### src/rtl/h14tx_period_sched.sv
// Period scheduler for the HDMI 1.4 transmitter: registered period, CTL, packet slot and
// packet-consume pulse, derived from the timing generator's x/y and a single packet source.
module h14tx_period_sched #(
  parameter int BitWidth     = 11,
  parameter int BitHeight    = 10,
  parameter int HActive      = 1280,
  parameter int HTotal       = 1650,
  parameter int VActive      = 720,
  parameter int VTotal       = 750,
  parameter int IslandOffset = 4,
  parameter int MaxPackets   = 2
) (
  input  logic                 clk,
  input  logic                 rst_n,
  input  logic [BitWidth-1:0]  x,
  input  logic [BitHeight-1:0] y,
  input  logic                 pkt_valid,
  output logic                 pkt_ready,
  output logic [2:0]           period,
  output logic [3:0]           ctl,
  output logic [4:0]           slot
);

  if ((HActive + IslandOffset + 12 + 32*MaxPackets + 12 > HTotal - 10) || (IslandOffset < 4))
  begin : g_bad_cfg
    $error("h14tx_period_sched: island does not fit in horizontal blanking");
  end

  localparam int NW = (MaxPackets < 2) ? 1 : $clog2(MaxPackets + 1);
  localparam logic [BitWidth-1:0]  XDec  = BitWidth'(HActive + IslandOffset);
  localparam logic [BitWidth-1:0]  XPreS = BitWidth'(HTotal - 10);
  localparam logic [BitWidth-1:0]  XGbS  = BitWidth'(HTotal - 2);
  localparam logic [BitWidth-1:0]  XLast = BitWidth'(HTotal - 1);
  localparam logic [BitWidth-1:0]  XAct  = BitWidth'(HActive);
  localparam logic [BitHeight-1:0] YAct  = BitHeight'(VActive);
  localparam logic [BitHeight:0]   YnTot = (BitHeight+1)'(VTotal);
  localparam logic [BitHeight:0]   YnAct = (BitHeight+1)'(VActive);
  localparam logic [NW-1:0]        NMax  = NW'(MaxPackets);

  localparam logic [2:0] P_CTRL = 3'd0, P_VPRE = 3'd1, P_VGB = 3'd2, P_VID = 3'd3,
                         P_DPRE = 3'd4, P_DGBL = 3'd5, P_DATA = 3'd6, P_DGBT = 3'd7;

  typedef enum logic [2:0] {S_IDLE, S_PRE, S_GBL, S_DATA, S_GBT} st_e;

  st_e             st_q, st_d;
  logic [4:0]      cnt_q, cnt_d;
  logic [NW-1:0]   npkt_q, npkt_d;
  logic            pre_run_q, pre_run_d;
  logic            seen_q, seen_d;
  logic            rdy_q, rdy_d;
  logic [2:0]      per_q, per_d;
  logic [3:0]      ctl_q, ctl_d;
  logic [4:0]      slot_q, slot_d;

  logic [BitHeight:0] yn;
  logic               succ, in_pre, in_gb;

  always_comb begin
    yn     = {1'b0, y} + 1'b1;
    // Line VTotal-1 wraps to line 0, which is always active.
    succ   = (yn == YnTot) ? 1'b1 : (yn < YnAct);
    in_pre = succ && (x >= XPreS) && (x < XGbS);
    in_gb  = succ && (x >= XGbS) && (x <= XLast);
  end

  always_comb begin
    st_d   = st_q;
    cnt_d  = cnt_q;
    npkt_d = npkt_q;
    rdy_d  = 1'b0;
    case (st_q)
      S_IDLE: if (x == XDec && pkt_valid) begin st_d = S_PRE; cnt_d = '0; end
      S_PRE:  if (cnt_q == 5'd7) begin st_d = S_GBL; cnt_d = '0; end else cnt_d = cnt_q + 1'b1;
      S_GBL:
        if (cnt_q == 5'd1) begin
          st_d = S_DATA; cnt_d = '0; npkt_d = NW'(1); rdy_d = 1'b1;
        end else cnt_d = cnt_q + 1'b1;
      S_DATA:
        if (cnt_q == 5'd31) begin
          if (pkt_valid && npkt_q < NMax) begin
            cnt_d = '0; npkt_d = npkt_q + 1'b1; rdy_d = 1'b1;
          end else begin
            st_d = S_GBT; cnt_d = '0;
          end
        end else cnt_d = cnt_q + 1'b1;
      S_GBT:  if (cnt_q == 5'd1) begin st_d = S_IDLE; cnt_d = '0; end else cnt_d = cnt_q + 1'b1;
      default: begin st_d = S_IDLE; cnt_d = '0; end
    endcase

    // Video is only allowed after a preamble that started at its first cycle.
    pre_run_d = (in_pre || in_gb) ? ((x == XPreS) ? 1'b1 : pre_run_q) : 1'b0;
    if (in_gb && x == XLast && pre_run_q) seen_d = 1'b1;
    else if (x == XAct)                   seen_d = 1'b0;
    else                                  seen_d = seen_q;

    case (st_d)
      S_PRE:   per_d = P_DPRE;
      S_GBL:   per_d = P_DGBL;
      S_DATA:  per_d = P_DATA;
      S_GBT:   per_d = P_DGBT;
      default:
        if (in_pre)                          per_d = P_VPRE;
        else if (in_gb)                      per_d = P_VGB;
        else if (x < XAct && y < YAct && seen_q) per_d = P_VID;
        else                                 per_d = P_CTRL;
    endcase
    ctl_d  = (per_d == P_VPRE) ? 4'b0001 : (per_d == P_DPRE) ? 4'b0101 : 4'b0000;
    slot_d = (st_d == S_DATA) ? cnt_d : 5'd0;
  end

  always_ff @(posedge clk or negedge rst_n) begin
    if (!rst_n) begin
      st_q      <= S_IDLE;
      cnt_q     <= '0;
      npkt_q    <= '0;
      pre_run_q <= 1'b0;
      seen_q    <= 1'b0;
      rdy_q     <= 1'b0;
      per_q     <= P_CTRL;
      ctl_q     <= 4'b0000;
      slot_q    <= '0;
    end else begin
      st_q      <= st_d;
      cnt_q     <= cnt_d;
      npkt_q    <= npkt_d;
      pre_run_q <= pre_run_d;
      seen_q    <= seen_d;
      rdy_q     <= rdy_d;
      per_q     <= per_d;
      ctl_q     <= ctl_d;
      slot_q    <= slot_d;
    end
  end

  assign pkt_ready = rdy_q;
  assign period    = per_q;
  assign ctl       = ctl_q;
  assign slot      = slot_q;

endmodule

### config.mk
export PLATFORM = ihp-sg13g2
export DESIGN_NAME = h14tx_period_sched
export DESIGN_NICKNAME = d
export VERILOG_FILES = /design/src/rtl/h14tx_period_sched.sv
export SDC_FILE = /design/constraint.sdc
export NUM_CORES = 1
export LEC_CHECK = 0
export BUFFER_PORTS_ARGS = -buffer_cell sg13g2_buf_2
export CORE_MARGIN = 17
export CORE_UTILIZATION = 50
export DETAILED_ROUTE_END_ITERATION = 12
export PLACE_DENSITY_LB_ADDON = 0.15
export SYNTH_ARGS = -nofsm -noshare
export SYNTH_HDL_FRONTEND = slang
export SYNTH_SLANG_ARGS = --single-unit
### constraint.sdc
create_clock -name clk -period 3.1 [get_ports clk]
set_clock_uncertainty 0.05 [all_clocks]
set_input_delay 0.62 -clock clk [delete_from_list [all_inputs] [get_ports clk]]
set_output_delay 0.62 -clock clk [all_outputs]
set_load 0.005 [all_outputs]
### Yosys cells after proc, flatten, opt, wreduce, memory -nomap -nowiden

Cells that the tools add are included.

| storage, ports and cells | value |
|---|---|
| register bits after elaboration | 24 |
| word-level logic and storage cells | 90 |
| bits of input ports | 24 |

| operators by class | value |
|---|---|
| reductions and logical operators | 16 |
| muxes and demuxes | 32 |
| $lt $le $gt $ge | 8 |
| eq/ne operators | 22 |
| add/sub/neg operators | 3 |

Operators with widths:

| kind | number |
|---|---|
| == test 11 bit, second input constant | 4 |
| 2-to-1 mux 5 bit | 5 |
| 2-to-1 mux 3 bit | 8 |
| >= comparator 11 bit, second input constant | 2 |
| < comparator 11 bit, second input constant | 2 |
| one-hot mux 5 bit (4 select lines) | 1 |
| one-hot mux 3 bit (5 select lines) | 1 |
| == test 3 x 2 -> 1 bit, second input constant | 4 |
| 2-to-1 mux 2 bit | 6 |
| one-hot mux 3 bit (4 select lines) | 1 |
| adder 10 x 1 -> 11 bit, second input constant | 1 |
| == test 11 x 10 -> 1 bit, second input constant | 1 |
| less-or-equal comparator 11 bit, second input constant | 1 |
| < comparator 11 x 10 -> 1 bit, second input constant | 1 |
| logical AND 1 bit | 10 |
| < comparator 10 bit, second input constant | 1 |
| == test 3 x 1 -> 1 bit, second input constant | 3 |
| == test 3 bit, second input constant | 3 |
| 2-to-1 mux 1 bit | 8 |
| != test 2 bit, second input constant | 3 |
| adder 5 x 1 -> 5 bit, second input constant | 1 |
| == test 5 x 1 -> 1 bit, second input constant | 1 |
| == test 5 x 3 -> 1 bit, second input constant | 1 |
| == test 5 bit, second input constant | 1 |
| other kinds (10) | 11 |

### Depth between registers and ports, before layout

Gate-level depths: netlist (run 1).

| logic depth | value |
|---|---|
| word-level depth | 11 |
| gate-level depth with buffers | 7 |
| mapped depth without buffers | 6 |

### Worst setup path before layout (run 1)

OpenSTA, ideal clock, no wires.

| timing | value |
|---|---|
| kind | input -> register |
| start point | input port x[10] |
| end point | register ctl_q[0] (netlist: ctl[0]) |
| slack | 1,585 ps |
| stages | 6 |
| buffers on the path | 0 |
| required time | 2,926 ps |
| data arrival time | 1,341 ps |
| cells stage by stage | nor2b_1 -> nand4_1 -> or4_1 -> o21ai_1 -> nand2b_1 -> o21ai_1 |

| on the way | value |
|---|---|
| word-level cells in the longest chain between the ends | 10 |
| elaborated cells on any way between the ends | 27 |
| classes of those cells | order compare (5); eq/ne (7); mux (8); reduce/logical (7) |

RTL lines:

| element | line | source |
|---|---|---|
| start: declaration | 15 | `input logic [BitWidth-1:0] x,` |
| < comparator 11 bit | 104 | `else if (x < XAct && y < YAct && seen_q) per_d = P_VID;` |
| logical AND 1 bit (2 in series) | 104 |  |
| 2-to-1 mux 2 bit | 104 |  |
| 2-to-1 mux 2 bit | 103 | `else if (in_gb) per_d = P_VGB;` |
| 2-to-1 mux 2 bit | 102 | `if (in_pre) per_d = P_VPRE;` |
| one-hot mux 3 bit (4 select lines) (*) | 96 | `case (st_d)` |
| == test 3 bit | 107 | `ctl_d = (per_d == P_VPRE) ? 4'b0001 : (per_d == P_DPRE) ? 4'b0101 : 4'b0000;` |
| 2-to-1 mux 3 bit | 107 |  |
| 2-to-1 mux 3 bit (*) | 107 |  |
| named net ctl_d[0] | 52 | `logic [3:0] ctl_q, ctl_d;` |
| end signal: assignment | 130 | `ctl_q <= ctl_d;` |
| end: declaration | 52 |  |

The timed path passes the listed nets; every way through them passes the cells marked *.
A chain may end at the register's enable or synchronous reset.

### Worst setup path after layout (run 1)

| timing | value |
|---|---|
| start point | input port x[4] |
| end point | register cnt_q[4] |

| on the way | value |
|---|---|
| word-level cells in the longest chain between the ends | 4 |

RTL lines:

| element | line | source |
|---|---|---|
| == test 11 bit | 72 | `S_IDLE: if (x == XDec && pkt_valid) begin st_d = S_PRE; cnt_d = '0; end` |
| logical AND 1 bit | 72 |  |
| 2-to-1 mux 5 bit | 72 |  |
| one-hot mux 5 bit (4 select lines) | 71 | `case (st_q)` |
| named net cnt_d[4] | 46 | `logic [4:0] cnt_q, cnt_d;` |
| end signal: assignment | 124 | `cnt_q <= cnt_d;` |
| end: declaration | 46 |  |

The timed path passes the listed nets, and every way through them passes these cells.

==> flow_summary.toml, run 1 <==
[synth]
synth.avg_cell_area_um2 = 15.5
synth.yosys.seq_area_share_pct = 49.8
syn-instance-count = 146
synthDistinctLibCells = 28
synth_top_area_share_pct = 49.8
synth_area_um2 = 2260
yosysMostFrequentCell = "dfrbpq_1"
ys_top_cells_by_area = "dfrbpq_1, o21ai_1, nor2_1, a21oi_1, nand2b_1"
ys_warn_count = 1
yosysTopAreaCell = "dfrbpq_1"
ys_seq_elements = 23
synth_ff_type = "dfrbpq_1"
ys_top_cells_by_count = "dfrbpq_1, o21ai_1, nor2_1, a21oi_1, nand2b_1"

[sta]
setup_violations = 0
timing.final.crit_period_ps = 1490
finalSetupTns_ps = 0
fmax_ghz = 0.672
rsz0062_at_grt = "false"
finalMaxSlewViolations = 0
tightestPinTransition_ps = 258
whs_ps = 261
fanout_violations = 0
hold_viol = 0
fin_crit_sh_pct = 48.0
slew_headroom_pct = 89.7

[hold_path]
hp-class = "reg -> reg"
min_from = "seen_q$_DFFE_PN0P_"
hold_depth = 2

[detailed_routing]
drtIter0Drc = 69
vias = 1114
route.detailed.drc = 0
ant_nets = 0
drt-metal2-wl_um = 2280
wl_per_cell_um = 22.5
dr_wl_metal3_um = 1860
route.metal4.wl_um = 56
vias_per_cell = 5.93
drtPass1Iterations = 4
wirelength_um = 4230

[power]
pwr_density_cell_nw_per_um2 = 208
leakagePower_uw = 0.114
vdd_drop_max_uv = 910
clkPwrFrac_pct = 17.4
netSwitchingPower_uw = 90.8
p_int_uw = 456
switching_share_pct = 16.6
comb_power_share_pct = 8.1
share_seq_of_total_power_pct = 74.6

[grt]
grt_pass1_vias = 1112
grt_max_degree = 9
antenna_found_initial = 0
track_usage_pct = 5.79
grt_pass1_wl_um = 6610
grt_overflow = 0

[worst_setup_path]
crit_arrival_ps = 1520
worstSetupStartpointType = "primary input"
path_class = "in -> reg"
worstPathRequired_ps = 3130
r2r-start = "cnt_q[0]$_DFF_PN0_"
cp_max_fo = 6
critPathLaunch = "x[4]"
r2r_setup_slack_ps = 1690
end_kind = "flop"
r2r_cells = 6

[finish]
syn_to_final_growth_pct = 16.4
diodes = 0
drive_above_1_share_pct = 22.9
fin_util_pct = 61.4
fin_area_um2 = 2630
final_nets = 213

[place]
dp_hpwl_um = 3420
port_buffers = 34
dpl-instance-area_um2 = 2580
gp_congestion = 0.538

[status]
outcome = "finished clean"

[floorplan]
dieArea_um2 = 10300
initial_core_util_pct = 52.8
nWellTaps = 0
die_w_um = 101
row_count = 17
coreArea_um2 = 4290
die_h_um = 101
pin_count = 37

[clock_network]
ctsHoldBuffers = 0
clk_latency_ps = 200
cts-resized-gates = 0
cts_buffer_depth = 2
cts_tree = "done"
htree_levels = 2
path_clk_slew_ps = 70
postCtsSetupBuffers = 0
cts_sinks = 23
cts_made_buffers = 5
cts-root-buf = "buf_2"

[flow_run]
max-cap-violations = 0
## metal layers
metal / vias up / share of wire [%] / track usage, %
Metal4: 3 / 1.3 / 0
Metal2: 497 / 54 / 14.2
Metal1: 598 / - / -
Metal3: 16 / 44 / 9.54
Metal5: - / 0.54 / 0
## power by group through the flow
stage,Combinational (uW),Clock (uW),Sequential (uW)
after floorplan,21.1,0,415
after global routing,47.9,110,407
after CTS,43.8,99.1,408
after global placement,42.5,0,416
after detailed placement,43.9,0,416
final,44.1,95.1,408
## worst max-delay path, stage by stage
cell and delay, ps:
buf_2 70, nor4_1 160, nand4_1 210, nor3_2 140, nor2b_1 130, o21ai_1 120
o21ai_1 70
## per-stage QoR
stage | total power (uW) | worst slack [ps] | instances
6_report | 547 | 1610 | 188
5_1_grt | 565 | 1550 | 188
4_1_cts | 551 | 1630 | 188
3_5_place_dp | 460 | 1410 | 182
3_3_place_gp | 458 | 1450 | 182
2_1_floorplan | 436 | 1590 | 147
## worst paths after layout
check                                           end
worst max-delay path             cnt_q[4]$_DFF_PN0_
worst min-delay path             seen_q$_DFFE_PN0P_
worst max register to register  period[0]$_DFF_PN0_
worst min register to register   seen_q$_DFFE_PN0P_
max in group asynchronous         st_q[0]$_DFF_PN0_
min in group asynchronous         slot[4]$_DFF_PN0_
## state kept, by name (all words and copies together) (netlist names)
| register | cells |
|---|---|
| cnt_q | 5 |
| slot | 5 |
| period | 3 |
| st_q | 3 |
| ctl | 2 |
| npkt_q | 2 |
| pkt_ready | 1 |
| pre_run_q | 1 |
| seen_q | 1 |
## layout by cell type, fill, tap and decap left out
master | Yosys | final
a22oi_1 | 1 | 1
a221oi_1 | 1 | 1
xor2_1 | 1 | 1
a21o_1 | 2 | 2
and4_2 | 1 | 1
nor4_1 | 3 | 3
a21oi_2 | 1 | 1
dfrbpq_1 | 23 | 23
nand2_1 | 8 | 8
or4_1 | 2 | 2
buf_1 | 3 | 5
o21ai_1 | 17 | 17
nor2b_1 | 9 | 9
and4_1 | 1 | 1
nand3_1 | 5 | 5
mux2_1 | 1 | 1
nand4_1 | 4 | 4
nor2_1 | 15 | 15
buf_2 | 1 | 39
xnor2_1 | 3 | 3
inv_1 | 9 | 10
nor3_1 | 1 | 1
nand2b_1 | 11 | 11
tielo | 1 | 2
or2_1 | 5 | 5
nor3_2 | 2 | 2
and2_1 | 4 | 4
a21oi_1 | 11 | 11
## kinds of logic (layout without fill, tap and decap cells)
logic type / Yosys count / in the layout / share of synthesized area [%]
AOI/OAI and AO/OA: 33 / 33 / 14.1
buffers and inverters: 13 / 54 / 3.53
DFF: 23 / 23 / 49.8
xor gates and xnor gates: 4 / 4 / 2.57
other: 1 / 2 / 0.321
and+or+nand+nor: 71 / 71 / 28.9
muxes: 1 / 1 / 0.802
## area by class of cell
type / instances / area [um2]
multi-input combinational: 109 / 1050
clock buffer: 5 / 45.4
timing repair buffer: 39 / 345
inverter: 9 / 49.0
clock inverter: 1 / 5.44
sequential: 23 / 1130
fill: 233 / 1650
tie: 2 / 14.5
(Power assumes the default switching activity.)
==> inputs of run 2 (changes only) <==
--- a/config.mk
+++ b/config.mk
@@ -7,7 +7,7 @@
 export LEC_CHECK = 0
 export BUFFER_PORTS_ARGS = -buffer_cell sg13g2_buf_2
 export CORE_MARGIN = 17
-export CORE_UTILIZATION = 50
+export CORE_UTILIZATION = 47
 export DETAILED_ROUTE_END_ITERATION = 12
 export PLACE_DENSITY_LB_ADDON = 0.15
 export SYNTH_ARGS = -nofsm -noshare
==> constraint.sdc (replaced) <==
create_clock -name clk -period 1.3 [get_ports clk]
set_clock_uncertainty 0.05 [all_clocks]
set_input_delay 0.26 -clock clk [delete_from_list [all_inputs] [get_ports clk]]
set_output_delay 0.26 -clock clk [all_outputs]
set_load 0.005 [all_outputs]
==> run 2 against run 1 <==
Effect of this change: clock power grew 130%; combinational power grew to 2.9 times the previous value; global-route usage grew 0.16 points; flip-flop and latch count is the same; design area grew 4.0%; setup slack lost 1500 ps; critical path depth shrank 2; routed wire length grew 1.3%; sequential power grew 140%; via count grew 5.6%; die area grew 4.2%; register-to-register slack lost 1600 ps; critical path type is now reg -> reg; critical endpoint is now npkt_q[0]$_DFFE_PN0P_; largest cell class unchanged.
==> flow_summary.toml, run 2 (same netlist as run 1, synthesis figures left out) <==
[clock_network]
clk_latency_ps = 200
cts_sinks = 23
ctsHoldBuffers = 0
cts_buffer_depth = 2
cts_tree = "done"
htree_levels = 2
path_clk_slew_ps = 70
cts-root-buf = "buf_2"
cts_made_buffers = 5

[finish]
mostFrequentLayoutCells = "buf_2, dfrbpq_1, buf_1, o21ai_1, nor2_1"
diodes = 0
syn_to_final_growth_pct = 21.1
final_common_cell = "buf_2"
final_nets = 226
fin_util_pct = 62.1
drive_above_1_share_pct = 22.4

[floorplan]
die_h_um = 103
die_w_um = 103
pin_count = 37
dieArea_um2 = 10700
initial_core_util_pct = 51.3
row_count = 17
nWellTaps = 0
coreArea_um2 = 4410

[worst_setup_path]
r2r_cells = 5
r2r-start = "cnt_q[1]$_DFF_PN0_"
critPathLaunch = "cnt_q[1]$_DFF_PN0_"
path_class = "reg -> reg"
crit_path_end = "npkt_q[0]$_DFFE_PN0P_"
worstSetupStartpointType = "flop"
timing.rr.end = "npkt_q[0]$_DFFE_PN0P_"
end_kind = "flop"
cp_max_fo = 6
worstPathRequired_ps = 1340
crit_arrival_ps = 1240
r2r_setup_slack_ps = 110

[power]
power_uw = 1320
vdd_drop_max_uv = 2490
pwr_density_cell_nw_per_um2 = 483
leakagePower_uw = 0.119

[grt]
grt_pass1_wl_um = 6950
grt_pass1_vias = 1149
grt_overflow = 0
grt_max_degree = 9
antenna_found_initial = 0
track_usage_pct = 5.95

[detailed_routing]
vias_per_cell = 5.85
drtPass1Iterations = 4
ant_nets = 0
wl_per_cell_um = 21.3
vias = 1176
wirelength_um = 4280
route.detailed.drc = 0
drtIter0Drc = 96

[sta]
tightestPinTransition_ps = 245
slew_headroom_pct = 90.2
fmax_ghz = 0.837
fanout_violations = 0
timing.final.crit_period_ps = 1190
setup_violations = 0
fin_crit_sh_pct = 91.9
hold_viol = 0
finalMaxSlewViolations = 0

[place]
gp_congestion = 0.559
port_buffers = 34
dp_hpwl_um = 3390

[flow_run]
max-cap-violations = 0

[status]
outcome = "finished clean"

[hold_path]
hp-class = "in -> async"
run 2: cell count changes in the layout (fill, tap and decap cells not counted), sizes merged:
cell | previous run | this run
buf | 44 | 57
run 2: power breakdown:
| group | internal [uW] | switching (uW) |
|---|---|---|
| clock | 79.3 | 142 |
| combinational | 64.0 | 66.4 |
| sequential | 961 | 10.6 |
run 2: what timing repair did:
item                       in CTS  in global routing
setup buffers                   0                  5
setup endpoints to repair       0                  3
resized for setup               0                  2
run 2: routing by layer:
metal	global-route usage [%]	up-vias	wire [um]
Metal1	-	626	-
Metal2	15.1	522	2200
Metal3	9.41	28	1960
Metal4	0	0	129
Metal5	0	-	0
run 2: stage by stage:
step	TNS (ps)	cells	setup slack, ps	area, um2	hold slack, ps
finish	0	201	106	2740	186
global route	-8.61	201	-8.61	2740	160
CTS	0	196	87.3	2690	182
detailed placement	-107	190	-72.6	2640	249
global placement	-21.7	190	-21.7	2640	246
floorplan	0	147	138	2270	219
run 2: cell type report:
type | instances | area [um2]
Multi-Input combinational cell | 109 | 1060
Timing Repair Buffer | 52 | 439
Sequential cell | 23 | 1130
Fill cell | 229 | 1670
Tie cell | 2 | 14.5
Inverter | 9 | 49.0
Clock buffer | 5 | 45.4
Clock inverter | 1 | 5.44
run 2: how the worst min path moves through the flow:
| stage | from | endpoint | slack (ps) |
|---|---|---|---|
| 6_report | rst_n | seen_q$_DFFE_PN0P_ | 190 |
| 2_1_floorplan | pre_run_q$_DFFE_PN0P_ | seen_q$_DFFE_PN0P_ | 220 |
| 3_5_place_dp | seen_q$_DFFE_PN0P_ | seen_q$_DFFE_PN0P_ | 250 |
| 5_1_grt | rst_n | seen_q$_DFFE_PN0P_ | 160 |
| 3_3_place_gp | seen_q$_DFFE_PN0P_ | seen_q$_DFFE_PN0P_ | 250 |
| 4_1_cts | rst_n | seen_q$_DFFE_PN0P_ | 180 |
run 2: critical path: stages (launching register included):
cell      delay [ps]
dfrbpq_1         250
and4_2           210
buf_1            120
nand4_1          160
a21oi_2          120
mux2_1           170
==> inputs of run 3 (changes only) <==
--- a/config.mk
+++ b/config.mk
@@ -7,7 +7,7 @@
 export LEC_CHECK = 0
 export BUFFER_PORTS_ARGS = -buffer_cell sg13g2_buf_2
 export CORE_MARGIN = 17
-export CORE_UTILIZATION = 47
+export CORE_UTILIZATION = 50
 export DETAILED_ROUTE_END_ITERATION = 12
 export PLACE_DENSITY_LB_ADDON = 0.15
 export SYNTH_ARGS = -nofsm -noshare
==> constraint.sdc (replaced) <==
create_clock -name clk -period 1.5 [get_ports clk]
set_clock_uncertainty 0.05 [all_clocks]
set_input_delay 0.3 -clock clk [delete_from_list [all_inputs] [get_ports clk]]
set_output_delay 0.3 -clock clk [all_outputs]
set_load 0.005 [all_outputs]
==> run 3 against run 2 <==
Effect of this change: hold slack improved by 45 ps; maximum frequency fell by 12%; clock-buffer cell count unchanged; die area decreased by 4.0%; combinational power down 21%; sequential share of layout area grew 1.3 points; setup slack improved by 43 ps; via count down 2.4%; critical path type unchanged.
==> flow_summary.toml, run 3 (same netlist as run 1, synthesis figures left out) <==
[clock_network]
clk_latency_ps = 200
cts_tree = "done"
ctsHoldBuffers = 0
postCtsSetupBuffers = 0
cts-root-buf = "buf_2"
cts_sinks = 23
cts_made_buffers = 5
htree_levels = 2
cts_buffer_depth = 2
cts-resized-gates = 0
path_clk_slew_ps = 70

[flow_run]
max-cap-violations = 0

[worst_setup_path]
worstSetupStartpointType = "flop"
r2r-start = "cnt_q[2]$_DFF_PN0_"
crit_arrival_ps = 1390
path_class = "reg -> reg"
cp_max_fo = 6
r2r_cells = 6
end_kind = "flop"
worstPathRequired_ps = 1530
r2r_setup_slack_ps = 150
timing.rr.end = "period[0]$_DFF_PN0_"

[floorplan]
dieArea_um2 = 10300
nWellTaps = 0
die_h_um = 101
coreArea_um2 = 4290
die_w_um = 101
pin_count = 37
row_count = 17
initial_core_util_pct = 52.8

[sta]
finalMaxSlewViolations = 0
slew_headroom_pct = 90.3
finalSetupTns_ps = 0
tightestPinTransition_ps = 242
hold_viol = 0
fmax_ghz = 0.740
fanout_violations = 0
fin_crit_sh_pct = 90.1
rsz0062_at_grt = "false"
timing.final.crit_period_ps = 1350
setup_violations = 0
setup_ws_ps = 149
whs_ps = 231

[detailed_routing]
vias_per_cell = 6.01
wl_per_cell_um = 22.0
ant_nets = 0
route.detailed.drc = 0
wirelength_um = 4200
drtPass1Iterations = 4
vias = 1148
drtIter0Drc = 46

[hold_path]
hold_depth = 3
worstHoldEndpoint = "seen_q$_DFFE_PN0P_"
min_from = "x[0]"
hp-class = "in -> reg"

[place]
dpl.cell_count = 185
dp_hpwl_um = 3450
port_buffers = 34
dp_slack_ps = 116
gp_congestion = 0.551

[grt]
grt_pass1_wl_um = 6670
antenna_found_initial = 0
grt_pass1_vias = 1176
grt_max_degree = 9
track_usage_pct = 5.82
grt_overflow = 0

[finish]
multi_input_area_um2 = 1050
mostFrequentLayoutCells = "buf_2, dfrbpq_1, o21ai_1, nor2_1"
diodes = 0
drive_above_1_share_pct = 22.5
final_nets = 216
final_common_cell = "buf_2"
syn_to_final_growth_pct = 17.4
fillers = 238
finalNonFillerCells = 191
regArea_um2 = 1130

[power]
leakagePower_uw = 0.113
pwr_density_cell_nw_per_um2 = 427
vdd_drop_max_uv = 2580

[status]
outcome = "finished clean"
run 3: changes by cell type in the layout (fill, tap and decap cells not counted):
cell	delta
a21oi_2	-2
a21oi_1	+2
buf_1	-10
run 3: worst max-delay path by stage:
stage / start / to / slack, ps / depth (start not counted)
after detailed placement: x[4] / period[0]$_DFF_PN0_ / 120 / 7
final: cnt_q[2]$_DFF_PN0_ / period[0]$_DFF_PN0_ / 150 / 6
after CTS: cnt_q[2]$_DFF_PN0_ / period[0]$_DFF_PN0_ / 150 / 6
after floorplan: x[10] / ctl[0]$_DFF_PN0_ / 310 / 6
after global routing: cnt_q[0]$_DFF_PN0_ / period[0]$_DFF_PN0_ / 30 / 7
after global placement: cnt_q[2]$_DFF_PN0_ / period[0]$_DFF_PN0_ / 140 / 6
run 3: per-layer routing:
layer / vias to the layer above / routed length (um) / GRT usage, %
Metal5: - / 0 / 0
Metal4: 0 / 141 / 0
Metal3: 24 / 1890 / 9.26
Metal2: 517 / 2170 / 14.7
Metal1: 607 / - / -
run 3: critical path, stage by stage (launching register included):
cell      delay (ps)
dfrbpq_1         260
and4_2           250
nand4_1          210
a21oi_1          160
o21ai_1           90
nand2b_1         100
a21o_1           120
run 3: area by class of cell:
type	instances	share of cell area [%]
tie	2	0.546
clock buffer	5	1.71
inverter	9	1.84
timing repair buffer	42	13.8
clock inverter	1	0.205
multi-input combinational	109	39.5
sequential	23	42.4
run 3: power breakdown:
| part | internal (uW) | switching [uW] |
|---|---|---|
| Combinational | 46.2 | 56.4 |
| Clock | 68.7 | 125 |
| Sequential | 833 | 4.05 |
| Total | 948 | 185 |
run 3: metrics by stage:
step	instance area, um2	total power (uW)	util [%]
finish	2660	1130	62.0
global route	2660	1170	62.0
CTS	2660	1140	62.0
detailed placement	2610	954	60.8
global placement	2610	952	60.8
floorplan	2270	901	-
